`src/rtl/sr_cmd_debouncer_if.sv`:
```
// ---------------------------------------------------------------------------
// sr_cmd_debouncer_if
//   Bundle of the button inputs, enable and command/level outputs of the
//   SR-command debouncer.
//   master : drives en, set_btn, rst_btn; observes s, r, conflict, levels
//   slave  : the debouncer itself (inverse directions)
// ---------------------------------------------------------------------------
interface sr_cmd_debouncer_if;
  logic en;        // command enable
  logic set_btn;   // raw set button (asynchronous, may bounce)
  logic rst_btn;   // raw reset button (asynchronous, may bounce)
  logic s;         // one-cycle set command
  logic r;         // one-cycle reset command
  logic conflict;  // one-cycle pulse when both channels rise together
  logic set_lvl;   // debounced set level
  logic rst_lvl;   // debounced reset level

  modport master (
    output en, set_btn, rst_btn,
    input  s, r, conflict, set_lvl, rst_lvl
  );

  modport slave (
    input  en, set_btn, rst_btn,
    output s, r, conflict, set_lvl, rst_lvl
  );
endinterface

```
`src/rtl/sr_cmd_debouncer.sv`:
```
// ---------------------------------------------------------------------------
// sr_cmd_debouncer
//   Turns two raw push buttons into clean, mutually exclusive one-cycle set
//   and reset commands for an SR flip-flop. Each button is synchronised
//   (2 flops), debounced (DEBOUNCE_CYCLES consecutive differing samples are
//   needed to move the level) and rising-edge detected.
//
//   Ports:
//     clk  - system clock, rising edge
//     rst  - synchronous active-high reset, clears every flop
//     bus  - sr_cmd_debouncer_if.slave:
//              en, set_btn, rst_btn (in)
//              s, r, conflict, set_lvl, rst_lvl (out, all registered)
// ---------------------------------------------------------------------------
module sr_cmd_debouncer #(
  parameter int DEBOUNCE_CYCLES = 4
) (
  input  logic                 clk,
  input  logic                 rst,
  sr_cmd_debouncer_if.slave    bus
);

  localparam int CW = $clog2(DEBOUNCE_CYCLES + 1);
  // Count value at which the next mismatching sample commits the new level.
  localparam logic [CW-1:0] CNT_LAST = CW'(DEBOUNCE_CYCLES - 1);

  // Channel 0 = set, channel 1 = reset.
  logic          btn       [2];
  logic          sync1_reg [2];
  logic          sync2_reg [2];
  logic [CW-1:0] cnt_reg   [2];
  logic          lvl_reg   [2];
  logic          lvl_d_reg [2];
  logic          rise      [2];

  logic s_reg;
  logic r_reg;
  logic conflict_reg;

  assign btn[0] = bus.set_btn;
  assign btn[1] = bus.rst_btn;

  generate
    for (genvar gi = 0; gi < 2; gi++) begin : g_chan
      always_ff @(posedge clk) begin
        if (rst) begin
          sync1_reg[gi] <= 1'b0;
          sync2_reg[gi] <= 1'b0;
          cnt_reg[gi]   <= '0;
          lvl_reg[gi]   <= 1'b0;
          lvl_d_reg[gi] <= 1'b0;
        end else begin
          sync1_reg[gi] <= btn[gi];
          sync2_reg[gi] <= sync1_reg[gi];
          lvl_d_reg[gi] <= lvl_reg[gi];
          if (sync2_reg[gi] != lvl_reg[gi]) begin
            // Counting toward a level change; commit on the Nth mismatch.
            if (cnt_reg[gi] == CNT_LAST) begin
              lvl_reg[gi] <= sync2_reg[gi];
              cnt_reg[gi] <= '0;
            end else begin
              cnt_reg[gi] <= cnt_reg[gi] + CW'(1);
            end
          end else begin
            // Any agreeing sample discards a partial count (glitch rejected).
            cnt_reg[gi] <= '0;
          end
        end
      end

      // Only rising edges of the debounced level issue commands.
      assign rise[gi] = lvl_reg[gi] & ~lvl_d_reg[gi];
    end
  endgenerate

  // Simultaneous rises cancel each other and are flagged instead, so s and r
  // can never be high together. Rises while en=0 are simply dropped.
  always_ff @(posedge clk) begin
    if (rst) begin
      s_reg        <= 1'b0;
      r_reg        <= 1'b0;
      conflict_reg <= 1'b0;
    end else begin
      s_reg        <= bus.en & rise[0] & ~rise[1];
      r_reg        <= bus.en & rise[1] & ~rise[0];
      conflict_reg <= bus.en & rise[0] &  rise[1];
    end
  end

  assign bus.s        = s_reg;
  assign bus.r        = r_reg;
  assign bus.conflict = conflict_reg;
  assign bus.set_lvl  = lvl_reg[0];
  assign bus.rst_lvl  = lvl_reg[1];

endmodule

```
`src/flat_wrapper.sv`:
```
// flat-port wrapper written by rule: the top's interface ports become plain ports
module sr_cmd_debouncer_flat 
#(
  parameter int DEBOUNCE_CYCLES = 4
)
  (clk, rst, bus_en, bus_set_btn, bus_rst_btn, bus_s, bus_r, bus_conflict, bus_set_lvl, bus_rst_lvl);
  sr_cmd_debouncer_if bus_i ();
  input  logic clk;
  input  logic rst;
  input wire logic [$bits(bus_i.en)-1:0] bus_en;
  input wire logic [$bits(bus_i.set_btn)-1:0] bus_set_btn;
  input wire logic [$bits(bus_i.rst_btn)-1:0] bus_rst_btn;
  output wire logic [$bits(bus_i.s)-1:0] bus_s;
  output wire logic [$bits(bus_i.r)-1:0] bus_r;
  output wire logic [$bits(bus_i.conflict)-1:0] bus_conflict;
  output wire logic [$bits(bus_i.set_lvl)-1:0] bus_set_lvl;
  output wire logic [$bits(bus_i.rst_lvl)-1:0] bus_rst_lvl;
  assign bus_i.en = bus_en;
  assign bus_i.set_btn = bus_set_btn;
  assign bus_i.rst_btn = bus_rst_btn;
  assign bus_s = bus_i.s;
  assign bus_r = bus_i.r;
  assign bus_conflict = bus_i.conflict;
  assign bus_set_lvl = bus_i.set_lvl;
  assign bus_rst_lvl = bus_i.rst_lvl;
  sr_cmd_debouncer #(.DEBOUNCE_CYCLES(DEBOUNCE_CYCLES)) u_core (.clk(clk), .rst(rst), .bus(bus_i));
endmodule
```
`config.mk`:
```
export PLATFORM = ihp-sg13g2
export DESIGN_NAME = sr_cmd_debouncer_flat
export DESIGN_NICKNAME = d
export VERILOG_FILES = /design/src/rtl/sr_cmd_debouncer_if.sv /design/src/rtl/sr_cmd_debouncer.sv /design/src/flat_wrapper.sv
export SDC_FILE = /design/constraint.sdc
export NUM_CORES = 1
export LEC_CHECK = 0
export ABC_CLOCK_PERIOD_IN_PS = 800
export BUFFER_PORTS_ARGS = -buffer_cell sg13g2_buf_2
export CAP_MARGIN = 25
export CORE_MARGIN = 24
export CORE_UTILIZATION = 30
export DETAILED_ROUTE_END_ITERATION = 7
export SKIP_CTS_REPAIR_TIMING = 1
export SLEW_MARGIN = 25
export SYNTH_ARGS = -nofsm -noshare
export SYNTH_HDL_FRONTEND = slang
export SYNTH_SLANG_ARGS = --single-unit
```
`constraint.sdc`:
```
create_clock -name clk -period 0.8 [get_ports clk]
set_input_delay 0.04 -clock clk [delete_from_list [all_inputs] [get_ports clk]]
set_output_delay 0.04 -clock clk [all_outputs]
set_load 0.01 [all_outputs]
```
# Word-level counts from Yosys, hierarchy flattened
# Memory sizes are Yosys's and may differ from the RTL's.
# Cells that the tools add are included.
[classes] addsub=2 multipliers=0 n_div=0 magnitude_cmp=0 n_eq_ne=4 n_shift=0 muxes=39 n_bitwise=25 n_reduce_logical=0
[ops] op="$mux 1" count=33
[ops] op="$mux 3" count=6
[ops] op="$or 1x1->1" count=14
[ops] op="$and 1x1->1" count=7
[ops] op="$add 3x1->3 const B" count=2
[ops] op="$eq 3x2->1 const B" count=2
[ops] op="$not 1->1" count=4
[ops] op="$ne 1x1->1" count=2
[totals] reg_bits=3 latchBits=0 ram_bits=14 rom_bits=0 out_inout_bits=5 mem_count=5
[mem_list] name="u_core.cnt_reg" words=2 width=3 rd=2 rd_clocked_by_memory_dff=0 wr=2 line_no="sr_cmd_debouncer.sv:31" source="logic [CW-1:0] cnt_reg [2];"
[mem_list] name="u_core.lvl_d_reg" words=2 width=1 rd=2 rd_clocked_by_memory_dff=0 wr=2 line_no="sr_cmd_debouncer.sv:33" source="logic lvl_d_reg [2];"
[mem_list] name="u_core.lvl_reg" words=2 width=1 rd=2 rd_clocked_by_memory_dff=0 wr=2 line_no="sr_cmd_debouncer.sv:32" source="logic lvl_reg [2];"
[mem_list] name="u_core.sync1_reg" words=2 width=1 rd=2 rd_clocked_by_memory_dff=0 wr=2 line_no="sr_cmd_debouncer.sv:29" source="logic sync1_reg [2];"
[mem_list] name="u_core.sync2_reg" words=2 width=1 rd=2 rd_clocked_by_memory_dff=0 wr=2 line_no="sr_cmd_debouncer.sv:30" source="logic sync2_reg [2];"

# Logic depth before layout (Yosys ltp)
[depth] ltp_word=8 mapped_depth=3

# Worst setup path before layout
# OpenSTA, ideal clock, no wires.
[synth_path] kind="register to register" start="mem u_core.lvl_reg[0]" end="mem u_core.cnt_reg[0][2] (netlist bit)" setup_ns=0.135 arrival_ns=0.453 required_time_ns=0.665 slack_ns=0.211 path_stages_with_launch=3 path_cell_list="dfrbpq_1 -> xnor2_1 -> nor4_2"
[synth_lines] item="from (decl)" line_no="sr_cmd_debouncer.sv:32"
[synth_lines] item="to (decl)" line_no="sr_cmd_debouncer.sv:31"

==> results by group <==
Synth
  – Synth area leader: dfrbpq_1
  – Yosys reg bits: 17
  – Leading register cell type out of synthesis: dfrbpq_1
  – Gate Count Post-Synth: 54
  – Most frequent cell after synthesis: dfrbpq_1
  – Yosys top cell area share: 0.666
  – Post-synth cell types: 14
  – Mean Syn Cell Area: 23.2 um2
  – Synth warn: 1
  – Top cells by area, synth: dfrbpq_1 67%, nor2b_1 6.5%, nor4_2 5.2%, xnor2_1 4.6%, nor3_1 4.4%
  – Synth cell count leaders: 17 x dfrbpq_1, 9 x nor2b_1, 6 x nor3_1, 4 x xnor2_1
  – Post-synthesis sequential area ratio: 0.666
  – Post-Syn Area: 1250 um2

Timing
  – Worst-Margin Slew: 0.158 ns
  – Final setup viols: 0
  – Min cycle time layout: 0.631 ns
  – Fin crit share: 0.788
  – RSZ-0062 raised after global routing: no
  – Fmax: 1.59 GHz
  – Setup tns final: 0 ns
  – Hold Vio Cnt, Final: 0
  – Layout Skew: 0.00846 ns
  – Rel. slew slack: 0.937
  – WHS: 0.0462 ns
  – Final max-slew violation count: 0
  – Max-fanout violation count: 0

Die
  – Tap Count: 0
  – CORE AREA: 3890 um2
  – Die H: 113 um
  – Die ar.: 12700 um2
  – I/O Pins: 10
  – Die width: 113 um
  – Placement row count: 16
  – Initial cell density of the core: 0.321

Critical path
  – Worst setup EP type: flip-flop
  – Crit Reg-Reg Startpoint: u_core.lvl_reg[1]
  – Setup crit start kind: flip-flop
  – Crit path cell chain: xnor2_1 -> nor3_1
  – CP Max Fanout: 5
  – Crit-path max cell delay: 0.22 ns
  – CP Buf/Inv Count: 0
  – Worst Path Class, Setup: reg -> reg
  – CP arrival: 0.68 ns
  – Crit path max-delay cell type: dfrbpq_1
  – Crit path launch: u_core.lvl_reg[1]
  – Critical path data required time: 0.85 ns
  – Crit path max-delay family: flip-flops

Clock network
  – Max clock buf depth: 2
  – Reg clk slew, reported paths: 0.05 ns
  – Clock buffer count from CTS: 5
  – Clk Latency, worst-skew pair: 0.19 ns
  – Clk sinks: 17
  – H-tree level count: 2
  – Clk root buf: buf_2
  – TritonCTS clock tree: built

Final layout
  – Max FFs per register: 6
  – Layout cell share with drive strength beyond 1: 0.209
  – ANT cells: 0
  – Layout area overhead: 24.7%
  – Post-Route Utilization: 0.401
  – Final nets: 95
  – Layout fillers: 242
  – Area occupied by multi-input gates: 372 um2
  – Reg area: 833 um2

Power
  – Peak VDD IR: 0.00250 V
  – Pwr Density: 986 nW/um2
  – Pleak: 152 nW
  – Total Power: 0.00154 W

Routing
  – WL Metal2: 958 um
  – Wire per inst: 18.3 um
  – Top layer in use: Metal4
  – WL final: 1670 um
  – Pre-Repair DR Iteration Count: 4
  – Routed wl Metal3: 701 um
  – DR vias/cell: 4.57
  – Residual DRC count: 0
  – Metal4 wire length: 4 um
  – Via count: 416
  – Starting DRC count in detailed routing: 22
  – Antenna viol nets, final: 0

Global routing
  – Total GRT Usage: 0.0212
  – Largest net degree at the start of global routing: 9
  – GR Overflow Total: 0
  – First-pass GRT wire length: 2620 um
  – Initial antenna violation count: 0
  – Number of global-route vias before repair: 437

Hold path
  – Hold_sp: rst
  – HP Class: in -> reg

Place
  – HPWL Detailed: 1250 um
  – IO Port Bufs: 9
  – GPL Wtd Cong: 0.488

Flow run
  – Max-cap violations: 0

Run status
  – Status: completed
[per-stage QoR]
step | std cells | instance area (um2) | setup slack, ns
global placement | 80 | 1450 | 0.193
finish | 91 | 1560 | 0.169
floorplan | 70 | 1370 | 0.211
detailed placement | 80 | 1450 | 0.174
CTS | 88 | 1510 | 0.151
global route | 91 | 1560 | 0.0856
[layer usage]
metal | vias up | track usage
Metal5 | - | 0
Metal4 | 0 | 0
Metal3 | 2 | 0.0312
Metal2 | 168 | 0.0565
Metal1 | 246 | -
[path summary, 6_finish.rpt]
kind                          end  slack [ns]  depth (start not counted)
max          u_core.cnt_reg[1][0]        0.17                          2
min          u_core.cnt_reg[1][2]        0.05                          2
max reg2reg  u_core.cnt_reg[1][0]        0.17                          2
min reg2reg   u_core.sync2_reg[1]        0.26                          1
[power by group]
| group | switching [W] | internal, W |
|---|---|---|
| logic | 0.0000242 | 0.0000246 |
| clock network | 0.000194 | 0.000135 |
| registers | 0.00000360 | 0.00115 |
| total | 0.000221 | 0.00131 |
[cell usage in the layout, fill, tap and decap left out]
cell type      instances
nor2b_1                9
tiehi                 17
nand3b_1               2
nand2b_2               1
buf_2                 14
xnor2_1                4
nor4_2                 3
and2_1                 2
nor3_1                 6
buf_1                  2
mux2_1                 2
inv_2                  1
dlygate4sd3_1          3
dfrbpq_1              17
nand2b_1               2
inv_1                  6
[kinds of logic (layout without fill, tap and decap cells)]
| group | after synthesis | after routing | share of synthesized area |
|---|---|---|---|
| mux | 2 | 2 | 0.0290 |
| buf+inv | 5 | 26 | 0.0305 |
| simple gates | 25 | 25 | 0.222 |
| flops | 17 | 17 | 0.666 |
| xor+xnor | 4 | 4 | 0.0464 |
| other cells | 1 | 17 | 0.00581 |
[final cells by class]
type,instances,area share
clock buffers,5,0.0291
clock inverters,3,0.0105
inverters,4,0.0151
multi-input cells,31,0.239
flip-flops and latches,17,0.534
tie cells,17,0.0792
repair buffers,14,0.0931
Note: power is estimated with default switching activity, not from simulation.
